## src/rtl/rx_byte_aligner.sv

```systemverilog
// rx_byte_aligner: 2-byte K28.5 comma aligner with HUNT/VERIFY/LOCKED lock tracking.
// Optional define ALIGNER_STATS_EN enables the LOCKED->HUNT event counter on realign_cnt_o.
module rx_byte_aligner #(
    parameter logic [7:0]  g_COMMA      = 8'hBC,
    parameter int unsigned g_LOCK_COUNT = 4,
    parameter int unsigned g_MAX_ERRORS = 4
) (
    input  logic        usrclk_i,
    input  logic        rst_i,
    input  logic [15:0] rx_data_i,
    input  logic [1:0]  rx_k_i,
    input  logic        realign_i,
    output logic [15:0] rx_data_o,
    output logic [1:0]  rx_k_o,
    output logic        aligned_o,
    output logic        gt_realign_o,
    output logic        byte_shift_o,
    output logic [15:0] realign_cnt_o
);

    localparam logic [7:0] LOCK_CNT = 8'(g_LOCK_COUNT);
    localparam logic [7:0] MAX_ERR  = 8'(g_MAX_ERRORS);

    typedef enum logic [1:0] {HUNT, VERIFY, LOCKED} state_t;

    function automatic logic [7:0] sat_inc8(input logic [7:0] v);
        return (v == 8'hFF) ? v : v + 8'd1;
    endfunction

    function automatic logic [7:0] sat_dec8(input logic [7:0] v);
        return (v == 8'h00) ? v : v - 8'd1;
    endfunction

    state_t      state, state_nxt;
    logic        shift_nxt;
    logic [7:0]  vcnt, vcnt_nxt, vcnt_inc;
    logic [7:0]  score, score_nxt;
    logic [15:0] prev_data_p0;
    logic [1:0]  prev_k_p0;
    logic        hi_c, lo_c, good, bad;

    assign hi_c = rx_k_i[1] && (rx_data_i[15:8] == g_COMMA);
    assign lo_c = rx_k_i[0] && (rx_data_i[7:0] == g_COMMA);
    assign good = byte_shift_o ? lo_c : hi_c;
    assign bad  = byte_shift_o ? hi_c : lo_c;

    // Stage p0 -> output: previous word held so a slipped word can be re-formed across the boundary
    always_ff @(posedge usrclk_i or posedge rst_i) begin
        if (rst_i) begin
            prev_data_p0 <= '0;
            prev_k_p0    <= '0;
            rx_data_o    <= '0;
            rx_k_o       <= '0;
        end else begin
            prev_data_p0 <= rx_data_i;
            prev_k_p0    <= rx_k_i;
            if (byte_shift_o) begin
                rx_data_o <= {prev_data_p0[7:0], rx_data_i[15:8]};
                rx_k_o    <= {prev_k_p0[0], rx_k_i[1]};
            end else begin
                rx_data_o <= rx_data_i;
                rx_k_o    <= rx_k_i;
            end
        end
    end

    always_comb begin
        state_nxt = state;
        shift_nxt = byte_shift_o;
        vcnt_nxt  = vcnt;
        score_nxt = score;
        vcnt_inc  = sat_inc8(vcnt);
        if (realign_i) begin
            state_nxt = HUNT;
        end else begin
            case (state)
                HUNT: begin
                    if (hi_c) begin
                        shift_nxt = 1'b0;
                        state_nxt = VERIFY;
                        vcnt_nxt  = 8'd1;
                    end else if (lo_c) begin
                        shift_nxt = 1'b1;
                        state_nxt = VERIFY;
                        vcnt_nxt  = 8'd1;
                    end
                end
                VERIFY: begin
                    if (bad) begin
                        state_nxt = HUNT;
                    end else if (good) begin
                        vcnt_nxt = vcnt_inc;
                        if (vcnt_inc >= LOCK_CNT) begin
                            state_nxt = LOCKED;
                            score_nxt = '0;
                        end
                    end
                end
                LOCKED: begin
                    if (bad) begin
                        score_nxt = sat_inc8(score);
                    end else if (good) begin
                        score_nxt = sat_dec8(score);
                    end
                    if (score_nxt == MAX_ERR) begin
                        state_nxt = HUNT;
                    end
                end
                default: state_nxt = HUNT;
            endcase
        end
        if (state_nxt == HUNT) begin
            vcnt_nxt  = '0;
            score_nxt = '0;
        end
    end

    // Status flags are decodes of the next state so they change on the same edge as the state
    always_ff @(posedge usrclk_i or posedge rst_i) begin
        if (rst_i) begin
            state        <= HUNT;
            byte_shift_o <= 1'b0;
            vcnt         <= '0;
            score        <= '0;
            aligned_o    <= 1'b0;
            gt_realign_o <= 1'b1;
        end else begin
            state        <= state_nxt;
            byte_shift_o <= shift_nxt;
            vcnt         <= vcnt_nxt;
            score        <= score_nxt;
            aligned_o    <= (state_nxt == LOCKED);
            gt_realign_o <= (state_nxt == HUNT);
        end
    end

`ifdef ALIGNER_STATS_EN
    function automatic logic [15:0] sat_inc16(input logic [15:0] v);
        return (v == 16'hFFFF) ? v : v + 16'd1;
    endfunction

    logic lost_lock;
    assign lost_lock = (state == LOCKED) && (state_nxt == HUNT);

    always_ff @(posedge usrclk_i or posedge rst_i) begin
        if (rst_i) begin
            realign_cnt_o <= '0;
        end else if (lost_lock) begin
            realign_cnt_o <= sat_inc16(realign_cnt_o);
        end
    end
`else
    assign realign_cnt_o = '0;
`endif

endmodule

```

## config.mk

```make
export PLATFORM = ihp-sg13g2
export DESIGN_NAME = rx_byte_aligner
export DESIGN_NICKNAME = d
export VERILOG_FILES = /design/src/rtl/rx_byte_aligner.sv
export SDC_FILE = /design/constraint.sdc
export NUM_CORES = 1
export LEC_CHECK = 0
export BUFFER_PORTS_ARGS = -buffer_cell sg13g2_buf_4
export CAP_MARGIN = 20
export CORE_MARGIN = 25
export CORE_UTILIZATION = 56
export DETAILED_ROUTE_END_ITERATION = 12
export HOLD_SLACK_MARGIN = 0.15
export PLACE_DENSITY = 0.79
export SYNTH_ARGS = -nofsm -noshare
export SYNTH_HDL_FRONTEND = slang
export SYNTH_SLANG_ARGS = --single-unit
```

## constraint.sdc

```tcl
create_clock -name usrclk_i -period 2.6 [get_ports usrclk_i]
set_clock_uncertainty 0.2 [all_clocks]
set_input_delay 0.52 -clock usrclk_i [delete_from_list [all_inputs] [get_ports usrclk_i]]
set_output_delay 0.52 -clock usrclk_i [all_outputs]
set_load 0.01 [all_outputs]
```

# ---- Word level (Yosys, flattened, before mapping)
# Index checks and enable logic that the tools add are counted.
dict set report totals {
  elab_cells 73
  regBits 48
  output_inout_bits 37
  input_bits 21
}
dict set report op_classes {
  eq_ne 13
  bitwise_logic 1
  n_lt_le_gt_ge 1
  n_mux 34
  n_reduce_logical 11
  n_addsub 3
}
# cell n
set op_table {}
lappend op_table {{$mux W8} 18}
lappend op_table {{$eq A8 B8 Y1 const B} 4}
lappend op_table {{$pmux W8 S2} 2}
lappend op_table {{$add A8 B1 Y8 const B} 2}
lappend op_table {{$mux W16} 1}
lappend op_table {{$mux W2} 8}
lappend op_table {{$reduce_and A5 Y1} 2}
lappend op_table {{$ne A3 B3 Y1 const B} 3}
lappend op_table {{$eq A8 B3 Y1 const B} 1}
lappend op_table {{$ge A8 B3 Y1 const B} 1}
lappend op_table {{$logic_not A8 Y1} 1}
lappend op_table {{$sub A8 B1 Y8 const B} 1}
lappend op_table {{$pmux W2 S3} 1}
lappend op_table {{$reduce_bool A3 Y1} 2}
lappend op_table {{$eq A2 B2 Y1 const B} 2}
lappend op_table {{$logic_not A2 Y1} 2}
lappend op_table {{$mux W1} 4}
lappend op_table {{$ne A4 B4 Y1 const B} 1}
lappend op_table {{$reduce_and A3 Y1} 1}
lappend op_table {{$eq A2 B1 Y1 const B} 1}
lappend op_table {{$logic_and A1 B1 Y1} 2}
lappend op_table {{$ne A2 B1 Y1 const B} 1}
lappend op_table {{$reduce_bool A2 Y1} 1}
lappend op_table {{$not A1 Y1} 1}

# ---- Logic depth before layout (Yosys ltp)
# Gate-level depths: netlist of run 1.
dict set report logic_depth {
  ltp_word 14
  ltp_mapped 11
  depth_no_buf 9
}

# ---- Worst setup path before layout of run 1
# Ideal clock, no wire load.
dict set report synth_path {
  path_kind {input-to-reg}
  startpoint {input port rx_data_i[0]}
  endpoint {register vcnt[2]}
  arrival_time_ns 1.789
  slack_ns 0.482
  setup_time_ns 0.129
  stages 11
  n_path_buf 2
  t_required_ns 2.271
  path_cell_list {nand3b_1 > or4_2 > buf_4 > nor3_1 > o21ai_1 > o21ai_1 > nor2b_1 > and4_1 > buf_2 > nand4_1 > a22oi_1}
}
dict set report synth_via {
  elab_chain_cells 14
  elab_cells_between_ends 24
  cone_classes {eq/ne: 6; mux: 14; reduce/logical: 4}
}
# item line
set synth_rtl {}
lappend synth_rtl {{from (decl)} 10} ;# input logic [15:0] rx_data_i,
lappend synth_rtl {{$eq A8 B8 Y1 *} 43} ;# assign lo_c = rx_k_i[0] && (rx_data_i[7:0] == g_COMMA);
lappend synth_rtl {{$logic_and A1 B1 Y1 *} 43}
lappend synth_rtl {{$mux W1} 44} ;# assign good = byte_shift_o ? lo_c : hi_c;
lappend synth_rtl {{$mux W8} 102} ;# end else if (good) begin
lappend synth_rtl {{$mux W8} 100} ;# if (bad) begin
lappend synth_rtl {{$mux W8} 76} ;# case (state)
lappend synth_rtl {{$mux W8} 73} ;# if (realign_i) begin
lappend synth_rtl {{$eq A8 B3 Y1} 105} ;# if (score_nxt == MAX_ERR) begin
lappend synth_rtl {{$mux W2} 105}
lappend synth_rtl {{$pmux W2 S3} 76}
lappend synth_rtl {{$mux W2} 73}
lappend synth_rtl {{$logic_not A2 Y1} 112} ;# if (state_nxt == HUNT) begin
lappend synth_rtl {{$ne A4 B4 Y1 (no source line), or another cell as far along} n/a}
lappend synth_rtl {{$reduce_and A5 Y1 (no source line)} n/a}
lappend synth_rtl {{to (signal assigned)} 130} ;# vcnt <= vcnt_nxt;
lappend synth_rtl {{to (decl)} 36} ;# logic [7:0] vcnt, vcnt_nxt, vcnt_inc;
# Every way passes the cells marked *; elsewhere a longest branch is shown, timed or not. The select of a mux whose other input is x is not followed.
# A chain may end at the register's enable or synchronous reset.

# ---- Worst setup path in the final report of run 1
dict set report layout_path {
  startpoint {input port rx_data_i[8]}
  endpoint {register vcnt[2]}
}
dict set report layout_via {
  elab_chain_cells 14
  elab_cells_between_ends 26
  cone_classes {eq/ne: 6; mux: 16; reduce/logical: 4}
}
# item line
set layout_rtl {}
lappend layout_rtl {{$eq A8 B8 Y1 *} 42} ;# assign hi_c = rx_k_i[1] && (rx_data_i[15:8] == g_COMMA);
lappend layout_rtl {{$logic_and A1 B1 Y1 *} 42}
lappend layout_rtl {{$mux W1} 44}
lappend layout_rtl {{$mux W8} 102}
lappend layout_rtl {{$mux W8} 100}
lappend layout_rtl {{$mux W8} 76}
lappend layout_rtl {{$mux W8} 73}
lappend layout_rtl {{$eq A8 B3 Y1} 105}
lappend layout_rtl {{$mux W2} 105}
lappend layout_rtl {{$pmux W2 S3} 76}
lappend layout_rtl {{$mux W2} 73}
lappend layout_rtl {{$logic_not A2 Y1} 112}
lappend layout_rtl {{$ne A4 B4 Y1 (no source line), or another cell as far along} n/a}
lappend layout_rtl {{$reduce_and A5 Y1 (no source line)} n/a}
# Marks and branches as above.

==> out/results.env, run 1 <==
RUN_STATUS='complete, no violations'
FMAX_GHz=0.401
WORST_SLEW_PIN_SLEW_PS=311
FINALNETCOUNT=431
FLOORPLAN.ROWS=24
VIAS_IN_THE_FIRST_GLOBAL_ROUTE=2510
IR_DROP_V=0.00154
PLACEMENT.SETUP.WORST_SLACK_PS=99.8
WORST_SETUP_PATH_START_KIND='primary input'
TIMING.CRITICAL_PATH.FANOUT_MAX=5
CP_DATA_ARRIVAL_TIME_PS=2410
IOS=58
FINAL_MAX_SLEW_VIOL_COUNT=0
INSERTION_DELAY_PS=230
GRT_PASS1_WL_MM=16.3
HOLD_VIOL_FINAL=0
FINAL-SETUP-VIOL-COUNT=0
POSTLAYOUTCOREUTIL=0.722
CRITICAL_PATH.N_BUFFERS_INVERTERS=5
POWER.SEQUENTIAL.FRACTION=0.719
CRITICAL_PATH_TYPE='primary input to flip-flop'
TAPCELL.INSERTED=0
ANTENNA_FOUND_INITIAL=0
PORT-BUFFER-COUNT=41
GRT-BUSIEST-LAYER='Metal2'
CRIT_PATH_END_KIND='flip-flop'
HTREE_NUM_LEVELS=3
TRITONCTS='built'
DRIVE_ABOVE_1_SHARE=0.171
NETLIST-CELL-TYPE-COUNT=36
CTS-BUFFERS-INSERTED=9
SYNTH-MAIN-FF-CELL='dfrbpq_1'
WORST_EP_REQUIRED_TIME_PS=2510
POWERDENSITY_nW_PER_UM2=222
GP_CONGESTION=0.519
INTERNAL_POWER_mW=1.16
VIAS=2615
VIASPERCELL=6.39
POST_SYNTHESIS_SEQUENTIAL_ELEMENT_COUNT=47
CRIT_PATH_CELL_TRACE='buf_4 > nand3b_1 > nor4_2 > buf_1 > buf_1 > o21ai_1 > a22oi_1 > inv_1 > a21oi_2 > and4_2 > nand4_1 > a22oi_1 > dlygate4sd3_1'
USE_METAL4=0
SYNTH_INSTANCES=318
CELL_AREA_SYNTH_UM2=5020
SYNTHESIS.AREA_PER_INSTANCE_UM2=15.8
DP_HPWL_MM=7.88
FP.DIEH_UM=145
CRIT_PATH_MAX_INCR_DELAY_PS=380
TIMING.FINAL.WS_SETUP_PS=108
SYNTH_COMMONEST_CELLS='dfrbpq_1, nor2_1, nand2_1'
INITIAL_CORE_UTIL=0.588
MIN_PERIOD_OVER_PERIOD=0.958
GLOBALROUTEOVERFLOWTOTAL=0
ROUTED_WL_MM=10.6
SWSHARE=0.149
COUNT_OF_MAX_CAP_CONSTRAINT_VIOLATIONS=0
SLEW_HEADROOM=0.876
DIE_AREA_UM2=20900
YOSYS_WARNINGS=1
GRT.METAL3_USAGE=0.105
CLOCK-SINKS=47
CLK_ROOT_BUFFER_CELL='buf_4'
DRT_PASS_1_ITERS=4
CORE_REGION_AREA_UM2=8530
CTS-ROOT-TO-SINK-BUFFERS=2
SYNTH.MOST_COMMON_CELL='dfrbpq_1'
CP_TOP_FAMILY='simple AND/OR/NAND/NOR gates'
FANOUT_VIOLATIONS=0
CLKTRANSATPATHREGS_PS=50
POWER.SHARE.COMBINATIONAL=0.076
FLOW.AREA_GROWTH_FROM_SYNTHESIS_PCT=22.9
POWER.NET_SWITCHING_mW=0.204
MIN-DELAY-PATH-CLASS='flip-flop to flip-flop'
PERIOD_MINUS_SLACK_PS=2490
DRT-INITIAL-DRC-COUNT=175
YOSYSTOPAREACELL='dfrbpq_1'
ANTENNA_LEFT=0
AVGROUTEDWIREPERCELL_UM=26.0
GLOBAL_ROUTE.USAGE.TOTAL=0.0669
YOSYSTOPAREACELLSHARE=0.459
FIN_SETUP_TNS_PS=0
DRC_ERRORS=0
YOSYSSEQAREASHARE=0.459
SLOWEST_STAGE='dlygate4sd3_1'
POWER.STATIC_LEAKAGE_nW=188
CLKPWRFRAC=0.205
DIE_WIDTH_UM=145
ANTENNA-DIODE-COUNT=0
GR-USAGE-METAL2=0.170
GRT_START_MAX_NET_PINS=9
SYNTH_TOP_CELLS_BY_AREA='dfrbpq_1, mux2_1, nor2_1'
worst min-delay path: stages (launching register included):
cell and delay [ps]:
dfrbpq_1 210, nand4_1 50, a22oi_1 60
metrics by stage:
| step | power (mW) | area [µm²] | cells | hold WS [ps] |
|---|---|---|---|---|
| CTS | 1.37 | 6030 | 394 | 153 |
| global route | 1.41 | 6170 | 409 | 155 |
| detailed placement | 1.09 | 5640 | 368 | 92.7 |
| floorplan | 1.04 | 5120 | 333 | 89.0 |
| global placement | 1.09 | 5640 | 368 | 91.0 |
| finish | 1.37 | 6170 | 409 | 155 |
sequential cells by signal (all words and copies together) (netlist names):
signal and cells:
rx_data_o 16, prev_data_p0 8, score 8, vcnt 8, rx_k_o 2, aligned_o 1
byte_shift_o 1, gt_realign_o 1, prev_k_p0 1, state 1
worst paths after layout:
path	startpoint	cells past startpoint	end	slack, ps
max	rx_data_i[8]	13	vcnt[2]	110
min	vcnt[6]	2	vcnt[7]	160
max reg2reg	score[0]	11	vcnt[2]	280
min reg2reg	vcnt[6]	2	vcnt[7]	160
max in group asynchronous	rst_i	5	rx_data_o[10]	1350
min in group asynchronous	rst_i	3	gt_realign_o	480
placed cells by master, fill, tap and decap left out:
master,netlist,final
nand2b_1,9,9
nor4_1,3,3
nand2_1,28,28
buf_4,2,50
nand3_1,11,11
nor2_1,31,30
nand4_1,5,5
and2_1,6,6
nor2b_1,4,4
buf_2,4,1
and4_2,0,1
nor2_2,1,2
a22oi_1,15,15
a221oi_1,6,6
nand3b_1,6,6
or4_2,1,1
nor4_2,4,4
or4_1,1,1
a21oi_1,18,18
tielo,1,16
or3_1,1,1
and4_1,2,1
nor3_2,1,3
a21oi_2,3,3
nand2_2,2,2
nor3_1,11,9
or3_2,1,1
a21o_1,2,2
dfrbpq_1,47,47
inv_1,12,13
dlygate4sd3_1,0,16
mux2_2,2,2
and3_1,3,3
mux2_1,20,20
o21ai_1,22,22
or2_1,5,5
buf_1,27,42
power groups by stage:
stage | Sequential [mW] | Clock, mW | Combinational [mW]
after floorplan | 0.999 | 0 | 0.0447
after global placement | 0.995 | 0 | 0.0904
final | 0.984 | 0.281 | 0.103
after CTS | 0.983 | 0.290 | 0.101
after detailed placement | 0.996 | 0 | 0.0922
after global routing | 0.984 | 0.317 | 0.113
timing repair:
item / in CTS / in global routing
gates resized for setup: 0 / 4
setup buffers: 0 / 15
hold buffers: 16 / 0
hold endpoints to repair: 15 / 0
endpoints found under the setup margin: 0 / 1
metal layers:
| metal | vias to the layer above | wire (µm) | part of all wire |
|---|---|---|---|
| Metal1 | 1312 | - | - |
| Metal2 | 1223 | 5430 | 0.51 |
| Metal3 | 80 | 4760 | 0.45 |
| Metal4 | 0 | 425 | 0.040 |
| Metal5 | - | 0 | 0 |
area by class of cell:
cell class / instances / area, µm²
timing repair buffer: 100 / 1170
multi-input combinational: 224 / 2380
inverter: 12 / 65.3
clock inverter: 1 / 5.44
fill: 399 / 2370
sequential: 47 / 2300
tie: 16 / 116
clock buffer: 9 / 131
cells by family after synthesis:
| family | synth area share |
|---|---|
| other | 0.00145 |
| muxes | 0.0803 |
| DFF | 0.459 |
| AOI/OAI and AO/OA | 0.136 |
| buffers and inverters | 0.0698 |
| and+or+nand+nor | 0.253 |
(Power assumes the default switching activity.)
==> run 2, diff against run 1 <==
--- a/config.mk
+++ b/config.mk
@@ -7,6 +7,7 @@
 export LEC_CHECK = 0
 export BUFFER_PORTS_ARGS = -buffer_cell sg13g2_buf_4
 export CAP_MARGIN = 20
+export CORE_ASPECT_RATIO = 0.8
 export CORE_MARGIN = 25
 export CORE_UTILIZATION = 56
 export DETAILED_ROUTE_END_ITERATION = 12
==> run 2 against run 1 <==
Net effect: clock power is 2% higher; core utilization decreased by 3.4 points; flip-flop and latch count is the same; design area decreased by 2.4%; setup slack improved by 180 ps; highest routed layer unchanged; first-iteration DRC count rose by 5.1%; die area increased by 0.28%; power up 0.22%.
==> out/results.env, run 2 (synthesized netlist as in run 1, its figures left out) <==
RUN_STATUS='complete, no violations'
GLOBALROUTEOVERFLOWTOTAL=0  # unchanged
VIAS=2435  # -6.9%
UNREPAIRED_SETUP_ENDPOINTS_AFTER_GLOBAL_ROUTING='no'
MOSTFREQUENTLAYOUTCELLS='buf_4, dfrbpq_1, nor2_1'
CLK_ROOT_BUFFER_CELL='buf_4'
HOLD_VIOL_FINAL=0  # unchanged
INSERTION_DELAY_PS=230  # about the same
PLACEMENT.SETUP.WORST_SLACK_PS=87.8  # -12.0 ps
CRITICAL_PATH_TYPE='primary input to flip-flop'
AVGROUTEDWIREPERCELL_UM=25.4  # -2.1%
LARGEST_REGISTER_BY_FLOP_COUNT='rx_data_o'
FIN_SETUP_TNS_PS=0  # unchanged
DPL.CELL_COUNT=365  # -0.82%
DRC_ERRORS=0  # unchanged
CLKTRANSATPATHREGS_PS=50  # about the same
ROUTED_WL_MM=9.94  # -6.4%
FINAL_AREA_UM2=6010  # -2.4%
WORST_SLEW_PIN_SLEW_PS=316  # +5.64 ps
PERIOD_MINUS_SLACK_PS=2310  # -178 ps
PORT-BUFFER-COUNT=41  # unchanged
CLOCK-SINKS=47  # unchanged
DPL-INSTANCE-AREA_UM2=5620  # -0.35%
WORST_SETUP_PATH_START_KIND='primary input'
LAYOUT.CELLS.NON_FILLER=391  # -4.4%
FLOW.AREA_GROWTH_FROM_SYNTHESIS_PCT=19.9
CTS-BUFFERS-INSERTED=9  # unchanged
ANTENNA-DIODE-COUNT=0  # unchanged
DRT_PASS_1_ITERS=4  # unchanged
QUANTITY_OF_GATES_RESIZED_FOLLOWING_CTS=0  # unchanged
CRIT_PATH_END_KIND='flip-flop'
FP.DIEH_UM=135  # -6.9%
POSTLAYOUTCOREUTIL=0.688  # -0.0343
IR_DROP_V=0.00287  # +87%
INITIAL_CORE_UTIL=0.574  # -0.0139
ANTENNA_LEFT=0  # unchanged
TIMING.CRITICAL_PATH.FANOUT_MAX=8  # +3
TOTAL_POWER_mW=1.37  # +0.22%
TRITONCTS='built'
LARGEST_REGISTER_FFS=16  # unchanged
FINAL_MAX_SLEW_VIOL_COUNT=0  # unchanged
DIE_WIDTH_UM=156  # +7.7%
DIE_AREA_UM2=21000  # +0.28%
TIMING.HOLD.WS_PS=148  # -7.80 ps
POWER.STATIC_LEAKAGE_nW=208  # +11%
VIASPERCELL=6.23  # -2.6%
POWERDENSITY_nW_PER_UM2=228  # +2.7%
WORST_EP_REQUIRED_TIME_PS=2500  # about the same
HTREE_NUM_LEVELS=3  # unchanged
DP_HPWL_MM=7.60  # -3.5%
FINAL_COMMON_CELL='buf_4'
CRIT_PATH_CELL_TRACE='buf_4 > nand3b_1 > nor4_2 > mux2_1 > nor3_2 > a21oi_2 > or2_1 > buf_1 > nand3_1 > a22oi_1'
VIAS_IN_THE_FIRST_GLOBAL_ROUTE=2471  # -1.6%
FLOORPLAN.ROWS=22  # -8.3%
GLOBAL_ROUTE.USAGE.TOTAL=0.0652  # -0.00174
COUNT_OF_MAX_CAP_CONSTRAINT_VIOLATIONS=0  # unchanged
MIN_PERIOD_OVER_PERIOD=0.890  # -0.0683
IOS=58  # unchanged
MIN-DELAY-PATH-CLASS='flip-flop to flip-flop'
FANOUT_VIOLATIONS=0  # unchanged
CTS_SETUP_BUFFERS=0  # unchanged
ANTENNA_FOUND_INITIAL=0  # unchanged
GP_CONGESTION=0.513  # -1.1%
DRIVE_ABOVE_1_SHARE=0.169  # -0.00235
CTS-ROOT-TO-SINK-BUFFERS=2  # unchanged
CORE_REGION_AREA_UM2=8740  # +2.4%
TIMING.FINAL.WS_SETUP_PS=286  # +178 ps
SLOWEST_STAGE='mux2_1'
FMAX_GHz=0.432  # +7.7%
SLEW_HEADROOM=0.874  # -0.00225
GRT_START_MAX_NET_PINS=9  # unchanged
GRT_PASS1_WL_MM=15.5  # -4.8%
DRT-INITIAL-DRC-COUNT=184  # +5.1%
CRIT_PATH_MAX_INCR_DELAY_PS=280  # -100 ps
CP_DATA_ARRIVAL_TIME_PS=2220  # -190 ps
TAPCELL.INSERTED=0  # unchanged
FINALNETCOUNT=413  # -4.2%
FINAL-SETUP-VIOL-COUNT=0  # unchanged
-- run 2: worst max-delay path: cells and delay by family --
family	cells	cell delay, ps
and+or+nand+nor	5	910
AOI/OAI and AO/OA	2	250
buffers and inverters	2	240
muxes	1	280
-- run 2: cell type report --
cell class	instances	area, µm²
Multi-Input combinational cell	224	2360
Clock inverter	1	5.44
Timing Repair Buffer	82	1040
Sequential cell	47	2300
Tie cell	16	116
Clock buffer	9	131
Inverter	12	65.3
Fill cell	426	2730
-- run 2: per-layer routing --
layer	GRT usage	wire length, µm
Metal5	0	0
Metal4	0	308
Metal3	0.108	4660
Metal2	0.158	4960
-- run 2: what timing repair did --
| item | in CTS | in global routing |
|---|---|---|
| hold buffers | 16 | 0 |
| setup endpoints to repair | 0 | 0 |
| hold endpoints to repair | 15 | 0 |
-- run 2: final timing paths --
check,start,endpoint,slack [ps],cells past startpoint
worst min register to register,score[4],score[4],150,2
worst max-delay path,rx_data_i[8],vcnt[6],290,10
worst max register to register,byte_shift_o,vcnt[2],380,9
max in group asynchronous,rst_i,score[3],1280,5
min in group asynchronous,rst_i,aligned_o,510,3
worst min-delay path,score[4],score[4],150,2
-- run 2: power by group --
group	internal [mW]	switching (mW)	total [mW]
clock	0.129	0.158	0.286
sequential	0.980	0.00407	0.984
combinational	0.0555	0.0456	0.101
total	1.16	0.207	1.37
==> run 3, diff against run 2 <==
--- a/config.mk
+++ b/config.mk
@@ -13,6 +13,7 @@
 export DETAILED_ROUTE_END_ITERATION = 12
 export HOLD_SLACK_MARGIN = 0.15
 export PLACE_DENSITY = 0.79
+export SETUP_SLACK_MARGIN = 0.4
 export SYNTH_ARGS = -nofsm -noshare
 export SYNTH_HDL_FRONTEND = slang
 export SYNTH_SLANG_ARGS = --single-unit
==> run 3 against run 2 <==
Net effect: critical path depth rose by 5; count of clock-buffer cells in the layout is the same; critical endpoint is now score[5]; core utilization up 1.6 points; combinational power barely moved; design area is 2.4% higher; sequential share of layout area shrank 0.89 points; clock power is essentially flat; highest routed layer is now Metal5; hold slack better by 0.63 ps; register-to-register slack better by 200 ps; global-route usage about the same; die area is the same; final cell count is 3.6% higher.
==> out/results.env, run 3 (synthesized netlist as in run 1, its figures left out) <==
CP_TOP_FAMILY='buffers and inverters'
LARGEST_REGISTER_FFS=16  # unchanged
GRT_START_MAX_NET_PINS=9  # unchanged
TAPCELL.INSERTED=0  # unchanged
GLOBALROUTEOVERFLOWTOTAL=0  # unchanged
CRIT_PATH_END_KIND='flip-flop'
ROUTED_WL_MM=10.2  # +2.6%
FLOW.AREA_GROWTH_FROM_SYNTHESIS_PCT=22.8
CLOCK-SINKS=47  # unchanged
FINAL_MAX_SLEW_VIOL_COUNT=0  # unchanged
SLOWEST_STAGE='nor4_2'
CLK_ROOT_BUFFER_CELL='buf_4'
DRIVE_ABOVE_1_SHARE=0.185  # +0.0164
PERIOD_MINUS_SLACK_PS=2150  # -165 ps
VIAS_IN_THE_FIRST_GLOBAL_ROUTE=2484  # +0.53%
FIN_SETUP_TNS_PS=0  # unchanged
INITIAL_CORE_UTIL=0.574  # unchanged
PORT-BUFFER-COUNT=41  # unchanged
CTS-ROOT-TO-SINK-BUFFERS=2  # unchanged
CTS-BUFFERS-INSERTED=9  # unchanged
METAL4_WIRELENGTH_UM=327  # +6.2%
HTREE_NUM_LEVELS=3  # unchanged
DIE_WIDTH_UM=156  # unchanged
POWERDENSITY_nW_PER_UM2=223  # -2.2%
DP_HPWL_MM=7.60  # unchanged
IOS=58  # unchanged
GLOBAL_ROUTE.USAGE.TOTAL=0.0653  # +0.000192
MIN-DELAY-PATH-CLASS='flip-flop to flip-flop'
WORST_SETUP_PATH_START_KIND='primary input'
COUNT_OF_MAX_CAP_CONSTRAINT_VIOLATIONS=0  # unchanged
FINALNETCOUNT=427  # +3.4%
DRT_PASS_1_ITERS=4  # unchanged
GRT_PASS1_WL_MM=15.6  # +0.33%
CRITICAL_PATH_TYPE='primary input to flip-flop'
RUN_STATUS='complete, no violations'
INSERTION_DELAY_PS=230  # about the same
CLKTRANSATPATHREGS_PS=50  # about the same
METAL3WIRELENGTH_MM=4.71  # +1.1%
POWER.STATIC_LEAKAGE_nW=201  # -3.6%
FMAX_GHz=0.465  # +7.7%
AVGROUTEDWIREPERCELL_UM=25.2  # -0.94%
SLEW_HEADROOM=0.887  # +0.0135
FINAL_COMMON_CELL='buf_4'
DPL.CELL_COUNT=365  # unchanged
FINAL-SETUP-VIOL-COUNT=0  # unchanged
MIN_PERIOD_OVER_PERIOD=0.827  # -0.0633
WORST_SLEW_PIN_SLEW_PS=283  # -33.7 ps
ANTENNA_LEFT=0  # unchanged
MOSTFREQUENTLAYOUTCELLS='buf_4, dfrbpq_1, buf_1'
WORST_EP_REQUIRED_TIME_PS=2510  # about the same
VIASPERCELL=6.18  # -0.80%
ANTENNA-DIODE-COUNT=0  # unchanged
UNREPAIRED_SETUP_ENDPOINTS_AFTER_GLOBAL_ROUTING='no'
FANOUT_VIOLATIONS=0  # unchanged
DRC_ERRORS=0  # unchanged
PATH_COMMON_CELL='a21oi_1'
DIE_AREA_UM2=21000  # unchanged
GP_CONGESTION=0.513  # unchanged
CRIT_PATH_MAX_INCR_DELAY_PS=180  # -100 ps
LAYOUT.CELLS.NON_FILLER=405  # +3.6%
FP.DIEH_UM=135  # unchanged
IR_DROP_V=0.00206  # -28%
CORE_REGION_AREA_UM2=8740  # unchanged
DRT-INITIAL-DRC-COUNT=197  # +7.1%
CRIT_PATH_CELL_TRACE='buf_4 > nand3b_1 > buf_4 > nor4_2 > buf_1 > buf_2 > a21oi_1 > mux2_1 > a21oi_1 > nor2_2 > nand4_1 > buf_2 > buf_1 > nand4_1 > a21oi_1'
ANTENNA_FOUND_INITIAL=0  # unchanged
CP_DATA_ARRIVAL_TIME_PS=2060  # -160 ps
WIRELENGTH_METAL2_MM=5.13  # +3.4%
LARGEST_REGISTER_BY_FLOP_COUNT='rx_data_o'
CRITICAL_PATH.N_BUFFERS_INVERTERS=6  # +4
TIMING.CRITICAL_PATH.FANOUT_MAX=7  # -1
FLOORPLAN.ROWS=22  # unchanged
TRITONCTS='built'
HOLD_VIOL_FINAL=0  # unchanged
VIAS=2502  # +2.8%
run 3: changes by cell type in the layout (fill, tap and decap cells not counted), sizes merged:
cell  before  now
buf       75   89
run 3: layout make-up:
class,count,area (µm²)
clock buffers,9,131
clock inverters,1,5.44
fillers,419,2580
inverters,12,65.3
multi-input cells,224,2370
flip-flops and latches,47,2300
tie cells,16,116
repair buffers,96,1170
run 3: path summary, 6_finish.rpt:
kind	startpoint	endpoint	slack (ps)	cells after the start
worst max-delay path	rx_data_i[8]	score[5]	450	15
worst min-delay path	score[4]	score[4]	150	2
worst max register to register	byte_shift_o	vcnt[1]	580	10
worst min register to register	score[4]	score[4]	150	2
max in group asynchronous	rst_i	score[3]	1280	5
min in group asynchronous	rst_i	aligned_o	510	3
run 3: metrics by stage:
stage / cell area [µm²] / hold slack [ps] / power [mW] / setup WS (ps) / utilization
2_1_floorplan: 5120 / 89.0 / 1.04 / 482 / -
3_3_place_gp: 5620 / 90.6 / 1.09 / 83.2 / 0.643
3_5_place_dp: 5620 / 91.8 / 1.09 / 87.8 / 0.643
4_1_cts: 6040 / 152 / 1.38 / 413 / 0.691
5_1_grt: 6160 / 156 / 1.41 / 346 / 0.704
6_report: 6160 / 148 / 1.37 / 451 / 0.704
run 3: worst register-to-register path: cells and delay by family, from the launching register on:
kind / cells / stage delay [ps]
buf+inv: 3 / 480
compound gates: 4 / 460
mux: 1 / 280
flops: 1 / 250
simple gates: 2 / 210
run 3: timing repair:
item	in CTS	in global routing
endpoints found under the setup margin	7	11
gates resized for setup	2	4
hold buffers	16	0
setup buffers	3	11
hold endpoints to repair	15	0
pin swaps	1	5
run 3: power by group:
part | switching [mW] | internal [mW] | total [mW]
clock | 0.157 | 0.129 | 0.286
sequential | 0.00413 | 0.980 | 0.984
combinational | 0.0467 | 0.0566 | 0.103
total | 0.208 | 1.16 | 1.37
run 3: layer usage:
metal | track usage | part of all wire | vias up
Metal2 | 0.159 | 0.50 | 1123
Metal1 | - | - | 1300
Metal5 | 0 | 0.0021 | -
Metal4 | 0 | 0.032 | 2
Metal3 | 0.108 | 0.46 | 77
